`config.mk`:
```
export PLATFORM = ihp-sg13g2
export DESIGN_NAME = xbee_msg_tx
export DESIGN_NICKNAME = d
export VERILOG_FILES = /design/src/rtl/xbee_msg_tx.sv
export SDC_FILE = /design/constraint.sdc
export NUM_CORES = 1
export LEC_CHECK = 0
export BUFFER_PORTS_ARGS = -buffer_cell sg13g2_buf_2
export CAP_MARGIN = 20
export CORE_MARGIN = 20
export CORE_UTILIZATION = 35
export CTS_CLUSTER_DIAMETER = 150
export DETAILED_ROUTE_END_ITERATION = 16
export GPL_TIMING_DRIVEN = 0
export SKIP_LAST_GASP = 1
export SYNTH_ARGS = -nofsm -noshare
export SYNTH_HDL_FRONTEND = slang
export SYNTH_SLANG_ARGS = --single-unit
```
`constraint.sdc`:
```
create_clock -name clk_50M -period 1.5 [get_ports clk_50M]
set_input_delay 0.225 -clock clk_50M [delete_from_list [all_inputs] [get_ports clk_50M]]
set_output_delay 0.225 -clock clk_50M [all_outputs]
set_load 0.05 [all_outputs]
```
`src/rtl/xbee_msg_tx.sv`:
```
// Framed ASCII message UART transmitter for the XBee link.
// Serialises one GBI/POS/END message per accepted request, 8N(STOP_BITS), LSB first.
module xbee_msg_tx #(
  parameter int CLKS_PER_BIT = 434,
  parameter int STOP_BITS    = 2
) (
  input  logic       clk_50M,
  input  logic       rst_n,
  input  logic       tx_start,
  input  logic [1:0] msg_type,
  input  logic [3:0] bin_number,
  input  logic [1:0] colour,
  output logic       tx,
  output logic       busy,
  output logic       done
);

  localparam int CW = (CLKS_PER_BIT > 1) ? $clog2(CLKS_PER_BIT) : 1;
  localparam logic [CW-1:0] CNT_LAST  = CW'(CLKS_PER_BIT - 1);
  localparam logic          STOP_LAST = 1'(STOP_BITS - 1);

  localparam logic [2:0] S_IDLE  = 3'd0;
  localparam logic [2:0] S_START = 3'd1;
  localparam logic [2:0] S_DATA  = 3'd2;
  localparam logic [2:0] S_STOP  = 3'd3;
  localparam logic [2:0] S_DONE  = 3'd4;

  logic [2:0]    state;
  logic [CW-1:0] clk_cnt;
  logic [2:0]    bit_idx;
  logic          stop_cnt;
  logic [3:0]    char_idx;
  logic [1:0]    lat_type;
  logic [3:0]    lat_bin;
  logic [1:0]    lat_col;

  logic [7:0] cur_char;
  logic [7:0] d_char;
  logic [7:0] c_char;
  logic [3:0] last_idx;
  logic [2:0] nxt_bit;
  logic       bit_end;
  logic       accept;

  assign bit_end = (clk_cnt == CNT_LAST);
  assign nxt_bit = bit_idx + 3'd1;
  assign accept  = tx_start && !busy && (msg_type != 2'd3);

  always_comb begin
    d_char = (lat_bin < 4'd10) ? (8'h30 + {4'h0, lat_bin}) : 8'h3F;
    case (lat_col)
      2'd0:    c_char = 8'h4D;
      2'd1:    c_char = 8'h44;
      2'd2:    c_char = 8'h57;
      default: c_char = 8'h58;
    endcase
    case (lat_type)
      2'd0:    last_idx = 4'd8;
      2'd1:    last_idx = 4'd6;
      default: last_idx = 4'd5;
    endcase
    cur_char = 8'h0A;
    case (lat_type)
      2'd0: begin
        case (char_idx)
          4'd0:    cur_char = 8'h47;
          4'd1:    cur_char = 8'h42;
          4'd2:    cur_char = 8'h49;
          4'd3:    cur_char = d_char;
          4'd4:    cur_char = 8'h2D;
          4'd5:    cur_char = c_char;
          4'd6:    cur_char = 8'h2D;
          4'd7:    cur_char = 8'h23;
          default: cur_char = 8'h0A;
        endcase
      end
      2'd1: begin
        case (char_idx)
          4'd0:    cur_char = 8'h50;
          4'd1:    cur_char = 8'h4F;
          4'd2:    cur_char = 8'h53;
          4'd3:    cur_char = d_char;
          4'd4:    cur_char = 8'h2D;
          4'd5:    cur_char = 8'h23;
          default: cur_char = 8'h0A;
        endcase
      end
      default: begin
        case (char_idx)
          4'd0:    cur_char = 8'h45;
          4'd1:    cur_char = 8'h4E;
          4'd2:    cur_char = 8'h44;
          4'd3:    cur_char = 8'h2D;
          4'd4:    cur_char = 8'h23;
          default: cur_char = 8'h0A;
        endcase
      end
    endcase
  end

  always_ff @(posedge clk_50M or negedge rst_n) begin
    if (!rst_n) begin
      state    <= S_IDLE;
      clk_cnt  <= '0;
      bit_idx  <= '0;
      stop_cnt <= 1'b0;
      char_idx <= '0;
      lat_type <= '0;
      lat_bin  <= '0;
      lat_col  <= '0;
      tx       <= 1'b1;
      busy     <= 1'b0;
      done     <= 1'b0;
    end else begin
      done <= 1'b0;
      case (state)
        // DONE accepts like IDLE so a held request chains with only the done cycle between messages
        S_IDLE, S_DONE: begin
          state   <= S_IDLE;
          clk_cnt <= '0;
          if (accept) begin
            lat_type <= msg_type;
            lat_bin  <= bin_number;
            lat_col  <= colour;
            char_idx <= '0;
            state    <= S_START;
            tx       <= 1'b0;
            busy     <= 1'b1;
          end
        end
        S_START: begin
          clk_cnt <= bit_end ? '0 : clk_cnt + 1'b1;
          if (bit_end) begin
            state   <= S_DATA;
            bit_idx <= '0;
            tx      <= cur_char[0];
          end
        end
        S_DATA: begin
          clk_cnt <= bit_end ? '0 : clk_cnt + 1'b1;
          if (bit_end) begin
            if (bit_idx == 3'd7) begin
              state    <= S_STOP;
              stop_cnt <= 1'b0;
              tx       <= 1'b1;
            end else begin
              bit_idx <= nxt_bit;
              tx      <= cur_char[nxt_bit];
            end
          end
        end
        S_STOP: begin
          clk_cnt <= bit_end ? '0 : clk_cnt + 1'b1;
          if (bit_end) begin
            if (stop_cnt == STOP_LAST) begin
              if (char_idx == last_idx) begin
                state    <= S_DONE;
                char_idx <= '0;
                busy     <= 1'b0;
                done     <= 1'b1;
              end else begin
                char_idx <= char_idx + 4'd1;
                state    <= S_START;
                tx       <= 1'b0;
              end
            end else begin
              stop_cnt <= 1'b1;
            end
          end
        end
        default: state <= S_IDLE;
      endcase
    end
  end

endmodule

```
---- Word-level counts from Yosys, hierarchy flattened ----
Index checks and enable logic that the tools add are counted.
word-level totals
  flip-flop bits (word level) ............. 31
  input bits .............................. 11
  output and inout port bits .............. 3
operators by class
  add/sub/neg operators ................... 4
  order comparisons ....................... 2
  equal/unequal tests ..................... 27
  muxes and demuxes ....................... 49
  reductions and logical operators ........ 22
operators with widths
  operator               number
  $pmux W8 S7            1
  $pmux W7 S6            1
  $pmux W7 S5            1
  $mux W3                9
  $mux W1                20
  $ne A2 B2 Y1 const B   10
  $pmux W9 S2            1
  $eq A4 B3 Y1 const B   4
  $mux W4                4
  $pmux W4 S2            2
  $pmux W8 S2            1
  $pmux W5 S3            1
  $pmux W3 S4            1
  $reduce_and A4 Y1      3
  $reduce_and A5 Y1      2
  $add A9 B1 Y9 const B  1
  $eq A9 B9 Y1 const B   1
  $mux W9                1
  $eq A4 B2 Y1 const B   2
  $reduce_bool A2 Y1     4
  $add A6 B4 Y7 const A  1
  $mux W7                1
  $reduce_and A7 Y1      1
  $eq A3 B2 Y1 const B   2
  other kinds (23)       29

---- Longest topological paths before layout ----
Gate-level depths: netlist of run 1.
  depth after elaboration ................. 9
  gate-level depth with buffers ........... 8
  depth with buffers taken out ............ 7

---- Least setup slack after synthesis of run 1 ----
OpenSTA, ideal clock, no wires.
  kind .................................... register to register
  start ................................... register clk_cnt[5]
  end ..................................... register char_idx[1]
  library setup time ...................... 0.129 ns
  arrival ................................. 1.122 ns
  required time ........................... 1.371 ns
  path slack .............................. 0.249 ns
  stages on the path, launching flop included .. 8
  clock period less this slack ............ 1.251 ns
  cells stage by stage .................... dfrbpq_1 -> nor2b_1 -> nand4_1 -> nor3_2 -> nand4_1 -> and2_1 -> or2_1 -> o21ai_1
on the way
  longest elaborated chain between the ends .. 3
RTL lines
  item                         line  text
  start: declaration           29    logic [CW-1:0] clk_cnt;
  start signal: assignment     132   clk_cnt <= bit_end ? '0 : clk_cnt + 1'b1;
  start signal: assignment     140   clk_cnt <= bit_end ? '0 : clk_cnt + 1'b1;
  start signal: assignment     153   clk_cnt <= bit_end ? '0 : clk_cnt + 1'b1;
  $eq A9 B9 Y1                 45    assign bit_end = (clk_cnt == CNT_LAST);
  $ne A2 B2 Y1 (no line)       --
  $reduce_and A4 Y1 (no line)  --
  end signal: assignment       162   char_idx <= char_idx + 4'd1;
  end: declaration             32    logic [3:0] char_idx;
Every way passes these cells.
A chain may end at the register's enable or synchronous reset.

---- Worst setup path after layout of run 1 ----
  start ................................... register char_idx[0]
  end ..................................... register tx
on the way
  longest elaborated chain between the ends .. 9
  elaborated cells on any way between the ends .. 22
RTL lines
  item                                    line        text
  $eq A4 B3 Y1, on equally long branches  65, 78, 89
  $reduce_or A2 Y1 (no line)              --
  $pmux W8 S7                             65          case (char_idx)
  $pmux W8 S2                             63          case (lat_type)
  $bmux W1 S3                             148         tx <= cur_char[nxt_bit];
  $mux W1 (implied by the code)           148
  $mux W1                                 142         if (bit_idx == 3'd7) begin
  $mux W1                                 141         if (bit_end) begin
  $pmux W1 S4                             116         case (state)
  end signal: assignment                  136         tx <= cur_char[0];
  end signal: assignment                  148
  end: declaration                        13          output logic tx,
Parallel ways exist; a longest one is shown, timed or not. The select of a mux whose other input is x is not followed.

==> results of run 1 <==
[per-layer routing]
| metal | vias to the layer above | share of wire |
|---|---|---|
| Metal5 | - | 0 |
| Metal4 | 0 | 0.055 |
| Metal3 | 74 | 0.45 |
| Metal2 | 917 | 0.50 |
| Metal1 | 1016 | - |
[Yosys cell counts (all sizes together)]
library cell | number | area [um2]
or2 | 9 | 81.6
or4 | 2 | 29.0
buf | 11 | 79.8
or3 | 3 | 38.1
nand2b | 9 | 81.6
nor2 | 24 | 178
nand2 | 20 | 145
dfrbpq | 31 | 1520
a21oi | 18 | 163
xor2 | 5 | 72.6
nand4 | 4 | 43.5
nor4 | 2 | 21.8
a221oi | 8 | 116
and2 | 7 | 63.5
inv | 16 | 87.1
nor2b | 12 | 109
nor3 | 8 | 79.8
nand3b | 2 | 25.4
a22oi | 7 | 75.9
nand3 | 6 | 54.4
o21ai | 36 | 327
mux2 | 8 | 145
and4 | 2 | 29.0
a21o | 5 | 63.5
[worst max-delay path: stages (launching register included)]
cell      delay, ns
dfrbpq_1       0.18
buf_1          0.10
buf_2          0.14
buf_2          0.12
buf_4          0.12
o21ai_1        0.05
a21oi_1        0.10
o21ai_1        0.09
a221oi_1       0.20
a221oi_1       0.11
and2_1         0.09
[state kept, by name (all words and copies together) (netlist names)]
name,flops
tx,1
busy,1
bit_idx,3
clk_cnt,9
done,1
lat_bin,4
char_idx,4
state,3
lat_col,2
lat_type,2
stop_cnt,1
[final timing paths]
check	slack, ns	cells after the start	endpoint	startpoint
setup reg to reg	0.08	10	tx	char_idx[0]
hold / removal	0.19	2	lat_col[0]	colour[0]
min in group asynchronous	0.35	2	done	rst_n
setup / recovery	0.08	10	tx	char_idx[0]
hold reg to reg	0.32	2	clk_cnt[8]	clk_cnt[8]
max in group asynchronous	0.85	3	char_idx[3]	rst_n
[cell type report]
class / instances / area, um2
Fill cell: 655 / 5860
Multi-Input combinational cell: 197 / 1960
Sequential cell: 31 / 1520
Timing Repair Buffer: 37 / 307
Clock buffer: 9 / 131
Inverter: 16 / 87.1
Buffer: 11 / 81.6
Clock inverter: 1 / 5.44
[kinds of logic after synthesis]
logic type	after synthesis	synth area share
xor+xnor	5	0.0200
buf+inv	27	0.0460
mux	8	0.0400
flops	31	0.419
simple gates	110	0.270
compound gates	74	0.205
[power by group]
part	total (W)	switching, W	internal (W)
Sequential	0.00109	0	0.00109
Combinational	0.0000230	0.0000143	0.00000864
Clock	0.000416	0.000195	0.000221
[per-stage QoR]
step	cells	instance area [um2]
finish	302	4090
global route	302	4090
CTS	296	4020
detailed placement	284	3860
global placement	268	3750
floorplan	255	3630
[timing repair]
item / 4_1_cts / 5_1_grt
endpoints found under the hold margin: 0 / 0
setup buffers: 2 / 6
cloned: 0 / 0
endpoints found under the setup margin: 10 / 9
gates resized for setup: 2 / 10
pin swaps: 2 / 6
==> results.yml, run 1 <==
grt:
  use_metal3: 0.0837
  grt_pass1_vias: 1947
  use_metal2: 0.136
  grt_max_degree: 9
  antenna_found_initial: 0
  gr-total-overflow: 0
  track_usage: 0.0533
  grt_pass1_wl_um: 12000
  gr-max-usage-layer: "Metal2"
  grt_use_metal4: 0
floorplanning:
  die_w_um: 142
  die_area_mm2: 0.0201
  initial_core_util: 0.365
  core_mm2: 0.00995
  die_h_um: 142
  rows: 26
  tap_cells: 0
  ios: 14
clock_tree:
  root_buffer: "buf_4"
  path_clk_slew_ns: 0.04
  clk_path_buf_depth: 2
  cts_tree: "done"
  insertion_delay_ns: 0.23
  cts_sinks: 31
  cts_hold_buf: 0
  h-tree-depth: 3
  cts-buffers-inserted: 9
power_and_ir_drop:
  finalPower_w: 0.00153
  ir_worst_vdd_mv: 4.29
  powerDensity_mw_per_mm2: 374
  p_leak_nw: 376
sta:
  hold_violations: 0
  tns_ns: 0
  fmax_ghz: 0.707
  maxSlewViolCount: 0
  hold_ws_ns: 0.191
  min_period_ns: 1.42
  finalWorstSetupSlack_ns: 0.0847
  worst_pin_slew_ns: 0.260
  setup_viol: 0
  drv_fanout: 0
  period_share: 0.944
  rsz0062_at_grt: "true"
  relSlewSlack: 0.896
  clock-skew-final_ns: 0.00463
placement:
  place_hpwl_um: 5740
  post-place-ws_ns: -0.0989
  gp_congestion: 0.461
  io_buffers: 13
setup_path:
  critPathArrivalTime_ns: 1.53
  worstPathRequired_ns: 1.61
  cp_max_fo: 8
  worstSetupStartpointType: "flop"
  end_kind: "flop"
  critPathKind: "reg -> reg"
finish:
  layout_common_cells: "36 x o21ai_1, 30 x dfrbpq_1, 29 x buf_1, 23 x nor2_1, 20 x nand2_1"
  diodes: 0
  final_common_cell: "o21ai_1"
  nets: 314
  fin_util: 0.411
  drive_gt1_frac: 0.116
  synthToLayoutAreaGrowth_pct: 12.7
drt:
  wl_metal2_um: 3700
  drt_wl_total_um: 7420
  wl_metal3_um: 3310
  metal4_length_um: 407
  wl_per_cell_um: 24.6
  first_pass_iters: 4
  drt_iter0_drc: 201
  ant_nets: 0
  via_per_inst: 6.65
  drc: 0
  route.vias.total: 2007
synth:
  post_synth_inst_count: 255
  avgSynthCellArea_um2: 14.2
  syn_area_mm2: 0.00363
  ys_seq_area_frac: 0.419
  ys_warn_count: 1
  ys_ff_latch: 31
  syn_nets: 266
  synth.distinct_cells: 26
run_status:
  status: "finished, final reports clean"
job:
  maxCapViolCount: 0
worst_hold_path:
  hold_class: "in -> reg"
Power figures use the tool's default switching activity.
==> run 2: changes to the inputs <==
CORE_UTILIZATION = 55   (was 35)
PLACE_DENSITY = 0.78   (was default)
clock period = 1.3 ns   (was 1.5 ns; I/O delays follow)
==> results.yml, run 2 (same netlist as run 1, synthesis figures left out) <==
run_status:
  status: "complete, but fails checks"
  failed_checks: "setup timing"
drt:
  ant_nets: 0
  drt_wl_total_um: 8030
  first_pass_iters: 4
  metal4_length_um: 773
  via_per_inst: 6.84
  route.vias.total: 2176
  wl_per_cell_um: 25.3
  drc: 0
  drt_iter0_drc: 216
  wl_metal2_um: 3610
  wl_metal3_um: 3630
finish:
  largest_reg_flops: 9
  nets: 330
  diodes: 0
  regMostFlops: "clk_cnt"
  reg_top3: "clk_cnt x9, char_idx x4, lat_bin x4"
  design_area_mm2: 0.00441
  drive_gt1_frac: 0.189
  synthToLayoutAreaGrowth_pct: 21.6
  finalNonFillerCells: 318
  layout_common_cells: "36 x buf_1, 36 x o21ai_1, 25 x dfrbpq_1, 20 x nand2_1, 20 x nor2_1"
floorplanning:
  initial_core_util: 0.595
  tap_cells: 0
  rows: 20
  ios: 14
  die_w_um: 121
  core_mm2: 0.00610
  die_area_mm2: 0.0147
  die_h_um: 121
clock_tree:
  cts_hold_buf: 0
  path_clk_slew_ns: 0.04
  cts_sinks: 31
  h-tree-depth: 3
  cts_tree: "done"
  clk_path_buf_depth: 2
  cts-buffers-inserted: 9
  root_buffer: "buf_4"
  insertion_delay_ns: 0.23
setup_path:
  reg2reg_slack_ns: -0.05
  reg2reg_depth: 7
  cp_max_fo: 4
  worstPathRequired_ns: 1.39
  end_kind: "flop"
  path_cells: "nor2b_1, nand4_1, nor3_2, nand4_1, and2_2, or2_1, o21ai_1"
  critPathCapture: "char_idx[3]"
  reg2reg_from: "clk_cnt[5]"
  worstSetupStartpointType: "flop"
  slowest_stage: "dfrbpq_2"
  crit_top_cell: "nand4_1"
  critPathMaxStageDelay_ns: 0.20
  critPathKind: "reg -> reg"
  cp-startpoint: "clk_cnt[5]"
  r2r-end: "char_idx[3]"
  critPathArrivalTime_ns: 1.44
power_and_ir_drop:
  finalPower_w: 0.00178
  ir_worst_vdd_mv: 4.04
  p_leak_nw: 134
  powerDensity_mw_per_mm2: 403
placement:
  place_hpwl_um: 5120
  io_buffers: 13
  dp_cells: 284
  dpl_cell_area_mm2: 0.00386
  gp_congestion: 0.499
grt:
  antenna_found_initial: 0
  grt_pass1_wl_um: 12200
  gr-total-overflow: 0
  track_usage: 0.0756
  grt_pass1_vias: 2070
  grt_max_degree: 9
sta:
  drv_fanout: 0
  tns_ns: -0.103
  period_share: 1.04
  finalWorstSetupSlack_ns: -0.0460
  setup_viol: 5
  hold_violations: 0
  fmax_ghz: 0.743
  maxSlewViolCount: 0
  min_period_ns: 1.35
  clock-skew-final_ns: 0.0103
  rsz0062_at_grt: "true"
  worst_pin_slew_ns: 0.233
  relSlewSlack: 0.907
job:
  maxCapViolCount: 0
worst_hold_path:
  hold_class: "in -> reg"
  hp-start: "colour[0]"
run 2: changes by cell type in the layout (fill, tap and decap cells not counted), sizes merged:
cell	previous run	this run
buf	57	73
run 2: where the power goes:
group	internal (W)	switching (W)
Clock	0.000255	0.000233
Combinational	0.00000992	0.0000162
Sequential	0.00126	0
run 2: worst min path at each step:
stage,end,cells past startpoint
CTS,lat_col[0],2
global placement,busy,2
detailed placement,clk_cnt[8],2
floorplan,bit_idx[0],0
global route,lat_bin[0],2
finish,lat_col[0],2
run 2: repair_timing:
action / CTS / global route
setup buffers: 16 / 12
setup endpoints to repair: 19 / 17
pin swaps: 15 / 28
resized for setup: 20 / 30
run 2: metrics by stage:
step / hold WS (ns) / utilization / setup slack, ns
5_1_grt: 0.144 / 0.724 / -0.124
6_report: 0.155 / 0.724 / -0.0460
4_1_cts: 0.152 / 0.686 / -0.0344
3_5_place_dp: 0.314 / 0.634 / -0.190
2_1_floorplan: 0.290 / - / 0.0489
3_3_place_gp: 0.302 / 0.615 / -0.174
run 2: layer usage:
layer / up-vias / share of wire / global-route usage
Metal2: 998 / 0.45 / 0.186
Metal3: 130 / 0.45 / 0.121
Metal4: 3 / 0.096 / 0.00395
Metal1: 1045 / - / -
Metal5: - / 0.0021 / 0
run 2: area by class of cell:
| type | count | area (um2) |
|---|---|---|
| Clock buffer | 9 | 131 |
| Timing Repair Buffer | 54 | 517 |
| Multi-Input combinational cell | 197 | 2010 |
| Inverter | 16 | 88.9 |
| Buffer | 10 | 125 |
| Sequential cell | 31 | 1530 |
| Clock inverter | 1 | 5.44 |
| Fill cell | 268 | 1690 |
run 2: critical path: cells and delay by family (launching register included):
kind,cells,cell delay (ns)
and+or+nand+nor,6,0.89
DFF,1,0.20
AOI/OAI and AO/OA,1,0.12
==> run 3: changes to the inputs <==
REMOVE_ABC_BUFFERS = 1   (was default)
==> results.yml, run 3 (same netlist as run 1, synthesis figures left out) <==
setup_path:
  crit_top_cell: "a22oi_1"
  path_cells: "buf_1, nor2b_1, a22oi_1, o21ai_1, or2_1, nand3_1, a22oi_1, inv_1"
  critPathKind: "reg -> reg"
  reg2reg_depth: 8
  critPathMaxStageDelay_ns: 0.18
  cp_max_fo: 8
  reg2reg_from: "char_idx[3]"
  worstPathRequired_ns: 1.40
  cp-startpoint: "char_idx[3]"
  end_kind: "flop"
  critPathArrivalTime_ns: 1.42
  worstSetupStartpointType: "flop"
  crit_family: "simple AND/OR/NAND/NOR gates"
  slowest_stage: "dfrbpq_1"
  cp.depth: 8
  crit_buf_inv: 2
finish:
  nets: 318
  drive_gt1_frac: 0.144
  reg_top3: "clk_cnt x9, char_idx x4, lat_bin x4"
  regMostFlops: "clk_cnt"
  layout_common_cells: "36 x o21ai_1, 29 x buf_1, 28 x dfrbpq_1, 21 x nor2_1"
  synthToLayoutAreaGrowth_pct: 14.8
  fin_util: 0.683
  diodes: 0
  final_common_cell: "o21ai_1"
  largest_reg_flops: 9
sta:
  maxSlewViolCount: 0
  min_period_ns: 1.32
  fmax_ghz: 0.756
  clock-skew-final_ns: 0.00737
  hold_violations: 0
  period_share: 1.02
  setup_viol: 3
  finalWorstSetupSlack_ns: -0.0225
  rsz0062_at_grt: "true"
  drv_fanout: 0
  worst_pin_slew_ns: 0.225
  hold_ws_ns: 0.167
  relSlewSlack: 0.910
drt:
  drc: 0
  ant_nets: 0
  via_per_inst: 6.59
  wl_per_cell_um: 23.7
  drt_iter0_drc: 244
  drt_wl_total_um: 7260
  route.vias.total: 2016
  first_pass_iters: 4
floorplanning:
  die_h_um: 121
  die_area_mm2: 0.0147
  ios: 14
  rows: 20
  tap_cells: 0
  die_w_um: 121
  core_mm2: 0.00610
  initial_core_util: 0.595
clock_tree:
  cts_tree: "done"
  clk_path_buf_depth: 2
  insertion_delay_ns: 0.21
  path_clk_slew_ns: 0.04
  cts_sinks: 31
  h-tree-depth: 3
  root_buffer: "buf_4"
  cts-buffers-inserted: 9
power_and_ir_drop:
  p_leak_nw: 142
  powerDensity_mw_per_mm2: 422
  ir_worst_vdd_mv: 6.36
  finalPower_w: 0.00176
worst_hold_path:
  hp-start: "bin_number[0]"
  hold_class: "in -> reg"
  holdPathStages: 2
placement:
  place_hpwl_um: 5440
  io_buffers: 13
  gp_congestion: 0.497
grt:
  antenna_found_initial: 0
  gr-total-overflow: 0
  grt_pass1_vias: 1996
  track_usage: 0.0731
  grt_pass1_wl_um: 11800
  grt_max_degree: 9
run_status:
  failed_checks: "setup timing"
  status: "complete, but fails checks"
job:
  maxCapViolCount: 0
run 3: cell count changes in the layout (fill, tap and decap cells not counted), sizes merged:
cell | previous run | this run
buf | 73 | 61
run 3: path summary, 6_finish.rpt:
kind	slack, ns	to
min reg2reg	0.32	busy
min in group asynchronous	0.32	lat_col[1]
min	0.17	lat_bin[0]
max in group asynchronous	0.44	busy
max reg2reg	-0.02	state[0]
max	-0.02	state[0]
run 3: report_power, final:
part | switching [W] | internal (W)
clock | 0.000216 | 0.000255
combinational | 0.0000170 | 0.00000994
sequential | 0 | 0.00126
run 3: repair_timing:
| action | 4_1_cts | 5_1_grt |
|---|---|---|
| pin swaps | 10 | 6 |
| gates resized for setup | 18 | 8 |
| hold buffers | 0 | 0 |
| endpoints found under the setup margin | 14 | 11 |
| cloned | 0 | 0 |
| setup buffers | 14 | 4 |
run 3: metal layers:
layer,global-route usage,up-vias,wire [um]
Metal1,-,1022,-
Metal2,0.181,906,3450
Metal3,0.119,88,3290
Metal4,0,0,518
Metal5,0,-,0
run 3: final cells by class:
cell class,instances,area (um2)
sequential,31,1520
timing repair buffer,52,445
clock buffer,9,131
multi-input combinational,197,1970
clock inverter,1,5.44
fill,304,1930
inverter,16,87.1
run 3: per-stage QoR:
stage	TNS, ns	worst slack (ns)	area (um2)	std cells
after floorplan	-0.935	-0.180	3550	244
after global placement	-6.93	-0.627	3670	257
after detailed placement	-2.65	-0.443	3860	283
after CTS	-0.0905	-0.0274	4140	305
after global routing	-0.584	-0.120	4170	306
final	-0.0587	-0.0225	4170	306
